### config.mk
export PLATFORM = ihp-sg13g2
export DESIGN_NAME = uart_rx
export DESIGN_NICKNAME = d
export VERILOG_FILES = /design/src/rtl/uart_rx_pkg.sv /design/src/rtl/uart_rx_sync.sv /design/src/rtl/uart_rx.sv
export SDC_FILE = /design/constraint.sdc
export NUM_CORES = 1
export LEC_CHECK = 0
export BUFFER_PORTS_ARGS = -buffer_cell sg13g2_buf_2
export CAP_MARGIN = 20
export CORE_MARGIN = 22
export CORE_UTILIZATION = 53
export CTS_CLUSTER_DIAMETER = 60
export CTS_CLUSTER_SIZE = 5
export DETAILED_ROUTE_END_ITERATION = 10
export HOLD_SLACK_MARGIN = 0.02
export PLACE_DENSITY = 0.76
export SETUP_SLACK_MARGIN = 0.4
export SLEW_MARGIN = 5
export SYNTH_ARGS = -nofsm -noshare
export SYNTH_HDL_FRONTEND = slang
export SYNTH_SLANG_ARGS = --single-unit
### constraint.sdc
create_clock -name clk -period 1.42 [get_ports clk]
set_clock_uncertainty 0.2 [all_clocks]
set_input_delay 0.142 -clock clk [delete_from_list [all_inputs] [get_ports clk]]
set_output_delay 0.142 -clock clk [all_outputs]
set_load 0.02 [all_outputs]
### src/rtl/uart_rx_pkg.sv
// Shared UART definitions: FSM encodings, line levels and baud timing helpers.
// The timing helpers are also used by the transmitter.
package uart_rx_pkg;

  localparam logic [2:0] IDLE    = 3'd0;
  localparam logic [2:0] START   = 3'd1;
  localparam logic [2:0] DATA    = 3'd2;
  localparam logic [2:0] PARITY  = 3'd3;
  localparam logic [2:0] STOP    = 3'd4;
  localparam logic [2:0] RECOVER = 3'd5;

  localparam logic HIGH = 1'b1;
  localparam logic LOW  = 1'b0;

  function automatic int cycFor(input int clkHz, input int baud);
    return clkHz / baud;
  endfunction

  function automatic int halfFor(input int clkHz, input int baud);
    return cycFor(clkHz, baud) / 2;
  endfunction

  function automatic int ctrWidth(input int cyc);
    return (cyc <= 2) ? 1 : $clog2(cyc);
  endfunction

endpackage

### src/rtl/uart_rx_sync.sv
// Two-flop synchronizer for the asynchronous rx line; resets to the idle (high) level.
module uart_rx_sync
  import uart_rx_pkg::*;
(
  input  logic clk,
  input  logic rst,
  input  logic d,
  output logic q
);

  logic meta;

  always_ff @(posedge clk) begin
    if (rst) begin
      meta <= HIGH;
      q    <= HIGH;
    end else begin
      meta <= d;
      q    <= meta;
    end
  end

endmodule

### src/rtl/uart_rx.sv
// UART receiver: oversampled frame reassembly with parity/framing/overrun reporting.
// Good words are pushed into a downstream write FIFO with a one-cycle strobe.
module uart_rx
  import uart_rx_pkg::*;
#(
  parameter int    BAUDRATE        = 9600,
  parameter int    CLKFREQUENCY    = 100_000_000,
  parameter int    PACKAGESIZE     = 8,
  parameter string PARITYEXISTENCE = "NO",
  parameter string SHIFT           = "MSBFIRST"
) (
  input  logic                   clk,
  input  logic                   rst,
  input  logic                   rx,
  output logic [PACKAGESIZE-1:0] fifoData,
  output logic                   fifoWrite,
  input  logic                   fifoFull,
  output logic                   parityError,
  output logic                   frameError,
  output logic                   overrun
);

  localparam int CYC  = cycFor(CLKFREQUENCY, BAUDRATE);
  localparam int HALF = halfFor(CLKFREQUENCY, BAUDRATE);
  localparam int CW   = ctrWidth(CYC);
  localparam int BW   = $clog2(PACKAGESIZE + 1);

  localparam logic [CW-1:0] CYC_LAST  = CW'(CYC - 1);
  localparam logic [CW-1:0] HALF_LAST = CW'(HALF - 1);
  localparam logic [BW-1:0] BIT_LAST  = BW'(PACKAGESIZE - 1);

  localparam bit HAS_PARITY  = (PARITYEXISTENCE != "NO");
  localparam bit EVEN_PARITY = (PARITYEXISTENCE == "EVEN");
  localparam bit MSB_FIRST   = (SHIFT == "MSBFIRST");

  logic                   rxs;
  logic [2:0]             state;
  logic [CW-1:0]          count;
  logic [BW-1:0]          bitCount;
  logic [PACKAGESIZE-1:0] shreg;
  logic [PACKAGESIZE-1:0] shregNext;
  logic                   perr;
  logic                   parityBad;

  uart_rx_sync u_sync (
    .clk (clk),
    .rst (rst),
    .d   (rx),
    .q   (rxs)
  );

  always_comb begin
    shregNext = MSB_FIRST ? {shreg[PACKAGESIZE-2:0], rxs} : {rxs, shreg[PACKAGESIZE-1:1]};
    parityBad = EVEN_PARITY ? (^shreg ^ rxs) : ~(^shreg ^ rxs);
  end

  always_ff @(posedge clk) begin
    if (rst) begin
      state       <= IDLE;
      count       <= '0;
      bitCount    <= '0;
      shreg       <= '0;
      perr        <= 1'b0;
      fifoData    <= '0;
      fifoWrite   <= 1'b0;
      parityError <= 1'b0;
      frameError  <= 1'b0;
      overrun     <= 1'b0;
    end else begin
      fifoWrite   <= 1'b0;
      parityError <= 1'b0;
      frameError  <= 1'b0;
      overrun     <= 1'b0;
      case (state)
        IDLE: begin
          count <= '0;
          if (rxs == LOW) begin
            state <= START;
            perr  <= 1'b0;
          end
        end
        START: begin
          if (count == HALF_LAST) begin
            count <= '0;
            if (rxs == LOW) begin
              state    <= DATA;
              bitCount <= '0;
            end else begin
              state <= IDLE;
            end
          end else begin
            count <= count + 1'b1;
          end
        end
        DATA: begin
          if (count == CYC_LAST) begin
            count    <= '0;
            shreg    <= shregNext;
            bitCount <= bitCount + 1'b1;
            if (bitCount == BIT_LAST) state <= HAS_PARITY ? PARITY : STOP;
          end else begin
            count <= count + 1'b1;
          end
        end
        PARITY: begin
          if (count == CYC_LAST) begin
            count <= '0;
            perr  <= parityBad;
            state <= STOP;
          end else begin
            count <= count + 1'b1;
          end
        end
        STOP: begin
          // Framing outranks parity; fifoFull only matters for an otherwise good word.
          if (count == CYC_LAST) begin
            count <= '0;
            if (rxs == LOW) begin
              frameError <= 1'b1;
              state      <= RECOVER;
            end else begin
              state <= IDLE;
              if (perr) begin
                parityError <= 1'b1;
              end else if (fifoFull) begin
                overrun <= 1'b1;
              end else begin
                fifoWrite <= 1'b1;
                fifoData  <= shreg;
              end
            end
          end else begin
            count <= count + 1'b1;
          end
        end
        RECOVER: begin
          // A held-low line (break) stays here so it reports only one frame error.
          if (rxs == HIGH) begin
            count <= '0;
            state <= IDLE;
          end else begin
            count <= count + 1'b1;
          end
        end
        default: begin
          count <= '0;
          state <= IDLE;
        end
      endcase
    end
  end

endmodule

### ihp-sg13g2_excerpts/config.mk
# Excerpt of ihp-sg13g2/config.mk
# The design's config.mk overrides what is set with ?=.
export DONT_USE_CELLS += \
sg13g2_lgcp_1 \
sg13g2_sighold \
sg13g2_slgcp_1 \
sg13g2_dfrbp_2
export CORE_MARGIN ?= 17.5
export PLACE_DENSITY ?= 0.65
export MIN_ROUTING_LAYER    ?= Metal2
export MAX_ROUTING_LAYER    ?= Metal5
### ihp-sg13g2_excerpts/tech.lef
# Excerpt of ihp-sg13g2/lef/sg13g2_tech.lef
LAYER Metal1
  TYPE ROUTING ;
  DIRECTION HORIZONTAL ;
  PITCH 0.42 ;
  WIDTH 0.16 ;
END Metal1
LAYER Metal2
  TYPE ROUTING ;
  DIRECTION VERTICAL ;
  PITCH 0.48 ;
  WIDTH 0.20 ;
END Metal2
LAYER Metal3
  TYPE ROUTING ;
  DIRECTION HORIZONTAL ;
  PITCH 0.42 ;
  WIDTH 0.20 ;
END Metal3
LAYER Metal4
  TYPE ROUTING ;
  DIRECTION VERTICAL ;
  PITCH 0.48 ;
  WIDTH 0.20 ;
END Metal4
LAYER Metal5
  TYPE ROUTING ;
  DIRECTION HORIZONTAL ;
  PITCH 0.42 ;
  WIDTH 0.20 ;
END Metal5
# Excerpt of ihp-sg13g2/lef/sg13g2_stdcell.lef
SITE CoreSite
  CLASS CORE ;
  SIZE 0.48 BY 3.78 ;
END CoreSite
### ihp-sg13g2_excerpts/setRC.tcl
# Excerpt of ihp-sg13g2/setRC.tcl
# Resistance in kohm and capacitance in pF, per um of wire. Final timing uses extracted values instead.
set_layer_rc -layer Metal2 -resistance 2.53519E-03 -capacitance 1.69121E-04
set_layer_rc -layer Metal3 -resistance 1.54329E-03 -capacitance 1.82832E-04
set_layer_rc -layer Metal4 -resistance 6.31424E-04 -capacitance 1.66454E-04
set_layer_rc -layer Metal5 -resistance 6.84051E-04 -capacitance 8.57431E-05
set_wire_rc -signal -resistance 2.07259E-03 -capacitance 1.73072E-04
set_wire_rc -clock -resistance 2.48603E-03 -capacitance 1.44812E-04
### ihp-sg13g2_excerpts/cells.lib
/* Parts of the Liberty data used for synthesis and timing (excerpt, values as in the source). It
   holds, for a selection of cell families, the type with the most instances after synthesis of the
   first run. Some cells of the worst setup path after synthesis of the first run are included.
   Delay tables are given for some arcs of that path, cut to the rows and columns near its slews and
   loads. Where several tables fit an arc's edges, the slowest sets its delay; tables that set no
   delay on this path are left out. Everything else is left out. */
/* ihp-sg13g2/lib/sg13g2_stdcell_typ_1p20V_25C.lib */
library (sg13g2_stdcell_typ_1p20V_25C) {
  delay_model : table_lookup;
  capacitive_load_unit (1,pf);
  leakage_power_unit : "1pW";
  time_unit : "1ns";
  voltage_unit : "1V";
  nom_temperature : 25;
  nom_voltage : 1.2;
  operating_conditions (sg13g2_stdcell_typ_1p20V_25C) {
    process : 1;
    temperature : 25;
    voltage : 1.2;
  }
  lu_table_template (TIMING_DELAY_7x7ds1) {
    variable_1 : input_net_transition;
    variable_2 : total_output_net_capacitance;
  }
  cell (sg13g2_a21oi_1) {
    area : 9.072;
    cell_leakage_power : 114.477;
    pin (Y) {
      direction : "output";
      function : "!((A1*A2)+B1)";
    }
    pin (A1) {
      direction : "input";
      capacitance : 0.00301392;
    }
    pin (A2) {
      direction : "input";
      capacitance : 0.00304949;
    }
    pin (B1) {
      direction : "input";
      capacitance : 0.00287829;
    }
  }
  cell (sg13g2_and4_1) {
    area : 14.5152;
    pin (X) {
      direction : "output";
      function : "(A*B*C*D)";
      timing () {
        related_pin : "D";
        timing_sense : positive_unate;
        timing_type : combinational;
        cell_rise (TIMING_DELAY_7x7ds1) {
          index_1 ("0.0186, 0.0966");
          index_2 ("0.001, 0.0234");
          values ( \
            "0.139669, 0.222515", \
            "0.167619, 0.250848" \
          );
        }
      }
    }
    pin (A) {
      direction : "input";
      capacitance : 0.00236977;
    }
    pin (B) {
      direction : "input";
      capacitance : 0.00249579;
    }
    pin (C) {
      direction : "input";
      capacitance : 0.00249119;
    }
    pin (D) {
      direction : "input";
      capacitance : 0.00249915;
    }
  }
  cell (sg13g2_buf_4) {
    area : 14.5152;
    pin (X) {
      direction : "output";
      function : "A";
      timing () {
        related_pin : "A";
        timing_sense : positive_unate;
        timing_type : combinational;
        cell_fall (TIMING_DELAY_7x7ds1) {
          index_1 ("0.0186, 0.0966");
          index_2 ("0.001, 0.0936");
          values ( \
            "0.0624446, 0.126646", \
            "0.0998451, 0.165055" \
          );
        }
      }
    }
    pin (A) {
      direction : "input";
      capacitance : 0.00370215;
    }
  }
  cell (sg13g2_dfrbpq_1) {
    area : 48.9888;
    cell_leakage_power : 510.516;
    pin (Q) {
      direction : "output";
      function : "IQ";
      timing () {
        related_pin : "CLK";
        timing_sense : non_unate;
        timing_type : rising_edge;
        cell_rise (TIMING_DELAY_7x7ds1) {
          index_1 ("0.0186, 0.0966");
          index_2 ("0.001, 0.0234");
          values ( \
            "0.156312, 0.221556", \
            "0.193883, 0.259702" \
          );
        }
      }
    }
    pin (CLK) {
      direction : "input";
      capacitance : 0.00276968;
    }
    pin (D) {
      direction : "input";
      capacitance : 0.00141962;
    }
    pin (RESET_B) {
      direction : "input";
      capacitance : 0.00508666;
    }
    ff (IQ,IQN) {
      clear : "RESET_B'";
      clocked_on : "CLK";
      next_state : "D";
    }
  }
  cell (sg13g2_mux2_1) {
    area : 18.144;
    pin (X) {
      direction : "output";
      function : "(!S*A0)+(S*A1)";
      timing () {
        related_pin : "S";
        timing_sense : negative_unate;
        timing_type : combinational;
        when : "(A0 * !A1)";
        cell_fall (TIMING_DELAY_7x7ds1) {
          index_1 ("0.0186, 0.0966, 0.174");
          index_2 ("0.001, 0.0234, 0.039");
          values ( \
            "0.138607, 0.204684, 0.240811", \
            "0.171992, 0.237997, 0.274246", \
            "0.193266, 0.259153, 0.295551" \
          );
        }
      }
    }
    pin (A0) {
      direction : "input";
      capacitance : 0.00278055;
    }
    pin (A1) {
      direction : "input";
      capacitance : 0.00288461;
    }
    pin (S) {
      direction : "input";
      capacitance : 0.00505031;
    }
  }
  cell (sg13g2_nand2_1) {
    area : 7.2576;
    cell_leakage_power : 81.2456;
    pin (Y) {
      direction : "output";
      function : "!(A*B)";
    }
    pin (A) {
      direction : "input";
      capacitance : 0.00288593;
    }
    pin (B) {
      direction : "input";
      capacitance : 0.00297812;
    }
  }
  cell (sg13g2_nand4_1) {
    area : 10.8864;
    pin (Y) {
      direction : "output";
      function : "!(A*B*C*D)";
      timing () {
        related_pin : "B";
        timing_sense : negative_unate;
        timing_type : combinational;
        cell_fall (TIMING_DELAY_7x7ds1) {
          index_1 ("0.0186, 0.0966");
          index_2 ("0.001, 0.0234");
          values ( \
            "0.0712232, 0.249198", \
            "0.0971045, 0.281225" \
          );
        }
      }
    }
    pin (A) {
      direction : "input";
      capacitance : 0.00287103;
    }
    pin (B) {
      direction : "input";
      capacitance : 0.00301034;
    }
    pin (C) {
      direction : "input";
      capacitance : 0.00302907;
    }
    pin (D) {
      direction : "input";
      capacitance : 0.00299934;
    }
  }
  cell (sg13g2_o21ai_1) {
    area : 9.072;
    pin (Y) {
      direction : "output";
      function : "!((A1+A2)*B1)";
      timing () {
        related_pin : "A1";
        timing_sense : negative_unate;
        timing_type : combinational;
        cell_rise (TIMING_DELAY_7x7ds1) {
          index_1 ("0.0186, 0.0966");
          index_2 ("0.001, 0.0234");
          values ( \
            "0.0668415, 0.223627", \
            "0.0953483, 0.256032" \
          );
        }
      }
    }
    pin (A1) {
      direction : "input";
      capacitance : 0.00337155;
    }
    pin (A2) {
      direction : "input";
      capacitance : 0.0033406;
    }
    pin (B1) {
      direction : "input";
      capacitance : 0.00320963;
    }
  }
  cell (sg13g2_or2_1) {
    area : 9.072;
    pin (X) {
      direction : "output";
      function : "(A+B)";
      timing () {
        related_pin : "A";
        timing_sense : positive_unate;
        timing_type : combinational;
        cell_fall (TIMING_DELAY_7x7ds1) {
          index_1 ("0.174, 0.3294");
          index_2 ("0.001, 0.0234");
          values ( \
            "0.142595, 0.209748", \
            "0.172335, 0.242905" \
          );
        }
      }
    }
    pin (A) {
      direction : "input";
      capacitance : 0.00246875;
    }
    pin (B) {
      direction : "input";
      capacitance : 0.00229712;
    }
  }
}
# [Word level (Yosys, flattened, before mapping)]
# Index checks and enable logic that the tools add are counted.
[totals] regBits=44 in_bits=4 wordCells=75
[classes] addsub=2 eq_ne=16 muxes=25 n_bitwise=7 n_reduce_logical=13
[ops] op="2-to-1 mux 14 bit" n=3
[ops] op="case mux 14 bit (3 select lines)" n=1
[ops] op="2-to-1 mux 3 bit" n=8
[ops] op="case mux 3 bit (6 select lines)" n=1
[ops] op="adder 14 x 1 -> 14 bit, second input constant" n=1
[ops] op="== test 14 x 13 -> 1 bit, second input constant" n=1
[ops] op="== test 14 bit, second input constant" n=1
[ops] op="!= test 2 bit, second input constant" n=7
[ops] op="2-to-1 mux 4 bit" n=3
[ops] op="case mux 4 bit (2 select lines)" n=1
[ops] op="parity 8 bit" n=1
[ops] op="AND reduction 7 bit" n=1
[ops] op="== test 3 x 2 -> 1 bit, second input constant" n=2
[ops] op="== test 3 bit, second input constant" n=2
[ops] op="2-to-1 mux 1 bit" n=6
[ops] op="inverter 1 bit" n=6
[ops] op="OR reduction 3 bit" n=2
[ops] op="AND reduction 5 bit" n=1
[ops] op="OR reduction 5 bit" n=1
[ops] op="adder 4 x 1 -> 4 bit, second input constant" n=1
[ops] op="== test 4 x 3 -> 1 bit, second input constant" n=1
[ops] op="AND reduction 4 bit" n=1
[ops] op="nonzero test 2 bit" n=2
[ops] op="OR reduction 4 bit" n=1
[ops] op="other kinds (8)" n=8

# [Logic depth before layout (Yosys ltp)]
# Gate-level depths: netlist of the first run.
[depth] ltp_word=5 depth_mapped=7

# [Hierarchy]
# From an unflattened synthesis of the first run, not the netlist that was laid out.
[hier_totals] cells_unflattened=245 area_unflattened_um2=4066.1
[modules_own_cells] module="uart_rx" n_inst=1 cells_per_inst=240 area_each_um2=3942.7
[modules_own_cells] module="uart_rx_sync" n_inst=1 cells_per_inst=5 area_each_um2=123.4

# [Worst setup path before layout of the first run]
# OpenSTA, ideal clock, no wires.
[synth_timing] kind="register -> register" startpoint="reg count[0]" endpoint="reg state[1]" arrival_ns=1.121 t_required_ns=1.098 path_slack_ns=-0.022 path_stages_with_launch=7 synth_period_minus_slack_ns=1.442 path_cell_list="dfrbpq_1 > nand4_1 > or2_1 > buf_4 > o21ai_1 > and4_1 > mux2_1"
[synth_via] elab_chain_cells=3
[synth_rtl] item="start: declaration" line_no="uart_rx.sv:38" rtl="logic [CW-1:0] count;"
[synth_rtl] item="start signal: assignment" line_no="uart_rx.sv:92" rtl="count <= count + 1'b1;"
[synth_rtl] item="start signal: assignment" line_no="uart_rx.sv:102" rtl="count <= count + 1'b1;"
[synth_rtl] item="start signal: assignment" line_no="uart_rx.sv:111" rtl="count <= count + 1'b1;"
[synth_rtl] item="== test 14 bit or == test 14 x 13 -> 1 bit (tied branches)"
[synth_rtl] item="!= test 2 bit (no line)"
[synth_rtl] item="AND reduction 7 bit (no line) *"
[synth_rtl] item="end signal: assignment" line_no="uart_rx.sv:100" rtl="if (bitCount == BIT_LAST) state <= HAS_PARITY ? PARITY : STOP;"
[synth_rtl] item="end: declaration" line_no="uart_rx.sv:37" rtl="logic [2:0] state;"
# Every way passes the cells marked *; elsewhere a longest branch is shown, timed or not.
# A chain may end at the register's enable or synchronous reset.

# [Worst setup path in the final report of the first run]
[layout_timing] startpoint="reg count[3]" endpoint="reg state[1]"
# The elaborated chain is that of the path after synthesis.

# [Use of the excerpt's cells after synthesis of the first run]
[synth_cell_usage] cell_type="dfrbpq_1" n=44 area_um2=2155.5
[synth_cell_usage] cell_type="nand2_1" n=40 area_um2=290.3
[synth_cell_usage] cell_type="a21oi_1" n=33 area_um2=299.4
[synth_cell_usage] cell_type="nand4_1" n=10 area_um2=108.9
[synth_cell_usage] cell_type="o21ai_1" n=9 area_um2=81.6
[synth_cell_usage] cell_type="or2_1" n=3 area_um2=27.2
[synth_cell_usage] cell_type="mux2_1" n=2 area_um2=36.3
[synth_cell_usage] cell_type="and4_1" n=2 area_um2=29.0
[synth_cell_usage] cell_type="buf_4" n=2 area_um2=29.0
[synth_cell_usage] cell_type="types not in the excerpt (25)" n=118 area_um2=1221.1
[synth_cell_usage] cell_type="all cells" n=263 area_um2=4278.3

# [Worst setup path after synthesis of the first run, arc by arc]
# OpenSTA, ideal clock, no wires.
[synth_launch] kind="register -> register" launch_clock_arrival_ns=0.0000
[synth_arcs] cell_type="dfrbpq_1" pins="CLK -> Q" edge_in_out="rise -> rise" input_slew_ns=0.0000 output_load_pF=0.0200 arc_delay_ns=0.2025
[synth_arcs] cell_type="nand4_1" pins="B -> Y" edge_in_out="rise -> fall" input_slew_ns=0.0900 output_load_pF=0.0174 arc_delay_ns=0.2290
[synth_arcs] cell_type="or2_1" pins="A -> X" edge_in_out="fall -> fall" input_slew_ns=0.2237 output_load_pF=0.0036 arc_delay_ns=0.1599
[synth_arcs] cell_type="buf_4" pins="A -> X" edge_in_out="fall -> fall" input_slew_ns=0.0337 output_load_pF=0.0238 arc_delay_ns=0.0855
[synth_arcs] cell_type="o21ai_1" pins="A1 -> Y" edge_in_out="fall -> rise" input_slew_ns=0.0334 output_load_pF=0.0026 arc_delay_ns=0.0832
[synth_arcs] cell_type="and4_1" pins="D -> X" edge_in_out="rise -> rise" input_slew_ns=0.0924 output_load_pF=0.0102 arc_delay_ns=0.2003
[synth_arcs] cell_type="mux2_1" pins="S -> X" edge_in_out="rise -> fall" input_slew_ns=0.0664 output_load_pF=0.0014 arc_delay_ns=0.1603
[synth_path_end] arrival_ns=1.1206 t_required_ns=1.0982 path_slack_ns=-0.0224

==> results of run 1 <==
## where the power goes
part | switching, mW | internal (mW) | total [mW]
Combinational | 0.171 | 0.116 | 0.287
Clock | 0.303 | 0.265 | 0.568
Sequential | 0.0125 | 1.70 | 1.71
Total | 0.486 | 2.08 | 2.57
## stage by stage
stage	setup TNS [ns]	hold slack [ns]	std cells	util
2_1_floorplan	0	-0.00169	306	-
6_report	-0.00678	0.0541	394	0.754
4_1_cts	-0.0380	0.0338	386	0.718
3_5_place_dp	-0.0894	0.0675	345	0.633
3_3_place_gp	0	0.0689	345	0.633
5_1_grt	-1.39	0.0551	394	0.754
## cell families after synthesis
logic type	Yosys count	share of synthesized area
xor gates and xnor gates	20	0.0679
other	1	0.00170
buffers and inverters	20	0.0386
DFF	44	0.504
AOI/OAI and AO/OA	49	0.110
and+or+nand+nor	127	0.269
muxes	2	0.00848
## tightest hold or removal path, cell delays in order
cell	delay [ns]
buf_2	0.11
inv_2	0.10
o21ai_1	0.07
a21oi_2	0.03
## cells in the final DEF, fill, tap and decap left out, types with 3 or more instances in the layout
| master | synthesis | layout |
|---|---|---|
| buf_16 | 0 | 3 |
| a21oi_1 | 33 | 8 |
| and2_1 | 7 | 7 |
| inv_1 | 7 | 10 |
| buf_1 | 8 | 43 |
| tiehi | 1 | 44 |
| buf_2 | 1 | 29 |
| a21o_1 | 4 | 4 |
| nor4_2 | 1 | 4 |
| nand2b_1 | 12 | 12 |
| nor3_2 | 2 | 3 |
| a21oi_2 | 0 | 25 |
| dlygate4sd3_1 | 0 | 3 |
| nor2b_2 | 0 | 3 |
| nor2_1 | 16 | 13 |
| nor2b_1 | 6 | 3 |
| xnor2_1 | 11 | 11 |
| nor2_2 | 2 | 5 |
| nor4_1 | 6 | 3 |
| nand2_1 | 40 | 14 |
| nand3_1 | 11 | 11 |
| buf_8 | 1 | 6 |
| buf_4 | 2 | 12 |
| o21ai_1 | 9 | 9 |
| nand4_1 | 10 | 10 |
| dfrbpq_1 | 44 | 32 |
| dfrbpq_2 | 0 | 12 |
| xor2_1 | 9 | 9 |
| nand2_2 | 0 | 26 |
## state kept, by name, summed over array words and instances (netlist names), 3 cells and up
signal and flops:
count 14, fifoData 8, shreg 8, bitCount 4, state 3
## Yosys cell counts, types with 2 or more instances
master / instances
a21o_1: 4
and4_1: 2
nor3_1: 3
buf_1: 8
a21oi_1: 33
nor4_1: 6
nand4_1: 10
nand3b_1: 2
nor2_2: 2
nor2b_1: 6
or2_1: 3
a221oi_1: 2
nor3_2: 2
buf_4: 2
nand2b_1: 12
mux2_1: 2
inv_1: 7
xor2_1: 9
o21ai_1: 9
nand3_1: 11
nor2_1: 16
or4_2: 2
dfrbpq_1: 44
nand2_1: 40
and2_1: 7
xnor2_1: 11
## layout make-up
type | instances | area share
inverter | 8 | 0.00801
timing repair buffer | 84 | 0.157
clock inverter | 4 | 0.00370
multi-input combinational | 198 | 0.381
tie | 44 | 0.0543
sequential | 44 | 0.370
clock buffer | 12 | 0.0259
## metal layers
metal | global-route usage | wire length (um) | up-vias
Metal5 | 0 | 0 | -
Metal4 | 0.00160 | 765 | 0
Metal3 | 0.0950 | 3540 | 137
Metal2 | 0.183 | 4670 | 1048
Metal1 | - | - | 1149
## path summary, 6_finish.rpt
kind | startpoint | to | slack [ns] | depth (start not counted)
worst max-delay path | count[3] | state[1] | -0.005 | 5
worst min-delay path | rst | bitCount[0] | 0.05 | 4
worst max register to register | count[3] | state[1] | -0.005 | 5
worst min register to register | u_sync.meta | u_sync.q | 0.08 | 1
## timing repair
item,CTS,global route
endpoints found under the setup margin,42,42
setup buffers,22,8
pin swaps,26,33
hold buffers,3,0
hold endpoints to repair,4,0
resized for setup,58,32
==> results.cfg, run 1 <==
[route]
ant_nets = 0
via_per_inst = 5.92
firstDrtPassIters = 4
drc = 0
avgRoutedWirePerCell_um = 22.8
vias = 2334
drt-total-wl_mm = 8.98
drt_iter0_markers = 139

[die]
dieHeight_um = 134
tap-cell-count = 0
die_x_um = 134
initial_core_util = 0.548
die_area_sq_um = 17900
ios = 16
fp.coreArea_sq_um = 7800
fp-row-count = 23

[logic_synthesis]
syn_inst = 263
syn_avg_cell_area_sq_um = 16.3
synth_seq_area_share = 0.504
synthesis.area_sq_um = 4280
ys.flop_type = dfrbpq_1
synth_seq_cells = 44
synth_area_leaders = dfrbpq_1, a21oi_1, nand2_1
synth_top_area_frac = 0.504
synth_top_cell_by_area = dfrbpq_1
ys_types = 34
synth_warnings = 1

[global_routing]
grt_pass1_wl_mm = 13.3
grt_usage = 0.0670
overflow = 0
antenna_found_initial = 0
grt_max_degree = 9
grt_pass1_vias = 2204

[sta]
clock.fmax_ghz = 0.702
hold_viol = 0
max-slew-margin-rel = 0.905
setup_viol = 3
fin_crit_sh = 1.00
fin_ws_ns = -0.00521
rsz0062_at_grt = true
drv_fanout = 0
maxSlewViolCount = 0
min_period_ns = 1.43
tightest_slew_ns = 0.239

[setup_path]
cp-end-kind = flop
cp-start-kind = flop
crit_required_ns = 1.35
path_buf_inv = 0
cp_max_fo = 2
max_stage_delay_ns = 0.25
crit_path_top_delay_cell = or4_2
criticalPathCategory = flop to flop
cp_top_family = simple AND/OR/NAND/NOR gates
crit_arrival_ns = 1.35
cp_cell_sequence = or4_2 > nor4_2 > a21o_1 > and4_1 > mux2_1

[outcome]
status = complete, but fails checks
violations = setup timing

[cells_and_area]
area_delta_synth_final_pct = 37.6
diodes = 0
drive_above_1_share = 0.340
fin_nets = 393
multiInputGateArea_sq_um = 2240
final_area_sq_um = 5890
num-fill-cells = 341
seq_area_sq_um = 2180

[clock_tree]
cts_tree = built
clockBufferDepth = 2
clk_latency_ns = 0.24
clkTransAtPathRegs_ns = 0.06
htreeDepth = 3
cts.sinks = 44
cts_root_buffer = buf_4
cts_buffers = 9

[power_and_ir_drop]
pwr_density_cell_nw_per_um2 = 436
finalPower_mw = 2.57
leakage_nw = 158
ir_worst_vdd_uv = 5380

[place]
hpwl_mm = 5.50
numPortBuffers = 15
pre_cts_ws_ns = -0.0473
gp_congestion = 0.473
placed_area_sq_um = 4940

[hold_path]
hp-class = input pin to flop

[job]
max_cap_violations = 0
(Power assumes the default switching activity.)
==> run 2, diff against run 1 <==
--- a/config.mk
+++ b/config.mk
@@ -9,4 +9,6 @@
 export CAP_MARGIN = 20
+export CELL_PAD_IN_SITES_DETAIL_PLACEMENT = 1
+export CELL_PAD_IN_SITES_GLOBAL_PLACEMENT = 2
 export CORE_MARGIN = 22
-export CORE_UTILIZATION = 53
+export CORE_UTILIZATION = 36
 export CTS_CLUSTER_DIAMETER = 60
@@ -15,3 +17,3 @@
 export HOLD_SLACK_MARGIN = 0.02
-export PLACE_DENSITY = 0.76
+export PLACE_DENSITY_LB_ADDON = 0.1
 export SETUP_SLACK_MARGIN = 0.4
==> constraint.sdc (replaced) <==
create_clock -name clk -period 1.42 [get_ports clk]
set_clock_uncertainty 0.2 [all_clocks]
set_input_delay 0.284 -clock clk [delete_from_list [all_inputs] [get_ports clk]]
set_output_delay 0.284 -clock clk [all_outputs]
set_load 0.02 [all_outputs]
==> results.cfg, run 2 (same netlist as run 1, synthesis figures left out) <==
[outcome]
status = finished, final reports clean

[route]
drt_iter0_markers = 112
avgRoutedWirePerCell_um = 23.3
wl_metal3_mm = 4.05
vias = 2229
drc = 0
drt-total-wl_mm = 9.62
ant_nets = 0
metal2_length_mm = 5.43
firstDrtPassIters = 4
via_per_inst = 5.41
route.metal4.wl_um = 140

[global_routing]
grt_usage = 0.0576
grt_pass1_wl_mm = 15.1
grt_max_degree = 9
grt_util_metal4 = 0
use_metal2 = 0.150
grt_util_metal3 = 0.0876
grt-busiest-layer = Metal2
grt_pass1_vias = 2360
antenna_found_initial = 0
overflow = 0

[setup_path]
reg2reg_to = frameError
crit_arrival_ns = 1.33
reg2reg_from = count[6]
cp_cell_sequence = nor4_2 > nand3_1 > buf_4 > buf_1 > nor2_2 > nand4_1 > buf_2 > buf_1 > nor2_1
cp-end-kind = flop
cpMostUsedCell = buf_1
crit_required_ns = 1.35
crit_path_top_delay_cell = dfrbpq_2
r2r_slack_ns = 0.02
r2r_cells = 9
cp_max_fo = 4
max_stage_delay_ns = 0.20
cp-start-kind = flop
criticalPathCategory = flop to flop

[clock_tree]
cts_root_buffer = buf_4
cts_tree = built
clkTransAtPathRegs_ns = 0.06
clockBufferDepth = 2
htreeDepth = 3
clk_latency_ns = 0.25
cts.sinks = 44
cts_buffers = 9

[power_and_ir_drop]
ir_worst_vdd_uv = 6630
p_int_mw = 2.11
pwr_density_cell_nw_per_um2 = 428
p_comb_frac = 0.128
netSwitchingPower_uw = 534
p_sw_frac = 0.202
seq_power_share = 0.649
finalPower_mw = 2.64
pwr-share-clk = 0.223
leakage_nw = 330

[die]
initial_core_util = 0.373
die_area_sq_um = 23400
die_x_um = 153
fp-row-count = 28
ios = 16
dieHeight_um = 153
tap-cell-count = 0
fp.coreArea_sq_um = 11500

[cells_and_area]
largest_register = count
final_area_sq_um = 6180
diodes = 0
fin_util = 0.538
final_cell_mix = buf_1, tiehi, buf_2
top_regs = count: 14 flops, fifoData: 8 flops, shreg: 8 flops
layout.cells.non_filler = 412
layout_commonest_cell = buf_1
fin_nets = 411
drive_above_1_share = 0.383
largest_reg_flops = 14
area_delta_synth_final_pct = 44.4
num-fill-cells = 778

[place]
pre_cts_ws_ns = -0.0192
hpwl_mm = 6.66
dp_cells = 355
gp_congestion = 0.487
placed_area_sq_um = 5030
numPortBuffers = 15

[hold_path]
hp-class = input pin to flop
hp-start = rst
holdPathStages = 2
worst_hold_path.endpoint = fifoData[6]

[sta]
max-slew-margin-rel = 0.927
fin_ws_ns = 0.0240
drv_fanout = 0
setup_viol = 0
clock.fmax_ghz = 0.716
hold_viol = 0
setup_tns_ns = 0
tightest_slew_ns = 0.182
maxSlewViolCount = 0
min_period_ns = 1.40
fin_crit_sh = 0.983
holdWs_ns = 0.0473
rsz0062_at_grt = true

[job]
max_cap_violations = 0
## run 2: cell types whose count changed in the layout (fill, tap and decap cells not counted), moves of 10 or more
cell / delta
dfrbpq_1: -12
dfrbpq_2: +12
buf_1: +10
buf_8: +12
## run 2: timing repair
item / CTS / global route
pin swaps: 35 / 19
hold endpoints to repair: 3 / 0
resized for setup: 83 / 38
hold buffers: 3 / 0
setup buffers: 27 / 11
endpoints found under the setup margin: 53 / 55
## run 2: worst max path at each step
stage	endpoint	slack, ns	from
5_1_grt	frameError	-0.05	count[6]
4_1_cts	state[0]	0.04	count[3]
3_5_place_dp	shreg[3]	-0.02	count[3]
2_1_floorplan	state[1]	0.04	count[3]
6_report	frameError	0.02	count[6]
3_3_place_gp	shreg[6]	0.006	count[6]
## run 2: area by class of cell
cell class | count | area [sq um] | area share
multi-input combinational | 198 | 2270 | 0.367
sequential | 44 | 2200 | 0.356
timing repair buffer | 102 | 1170 | 0.189
tie | 44 | 319 | 0.0517
clock buffer | 12 | 152 | 0.0247
inverter | 8 | 47.2 | 0.00764
clock inverter | 4 | 21.8 | 0.00353
## run 2: per-layer routing
layer   up-vias  share of wire
Metal2     1007           0.56
Metal1     1187              -
Metal4        0          0.015
Metal3       35           0.42
Metal5        -              0
## run 2: worst max-delay path: cells and delay by family (launching register included)
kind | cells | cell delay, ns
buffers and inverters | 4 | 0.38
flip-flops | 1 | 0.20
AND/OR/NAND/NOR | 5 | 0.51
## run 2: power by group through the flow
stage               Clock, mW  Combinational (mW)  Sequential (mW)
detailed placement          0               0.263             1.73
finish                  0.590               0.337             1.71
CTS                     0.607               0.313             1.71
global placement            0               0.261             1.74
global route            0.656               0.364             1.71
floorplan                   0               0.180             1.73
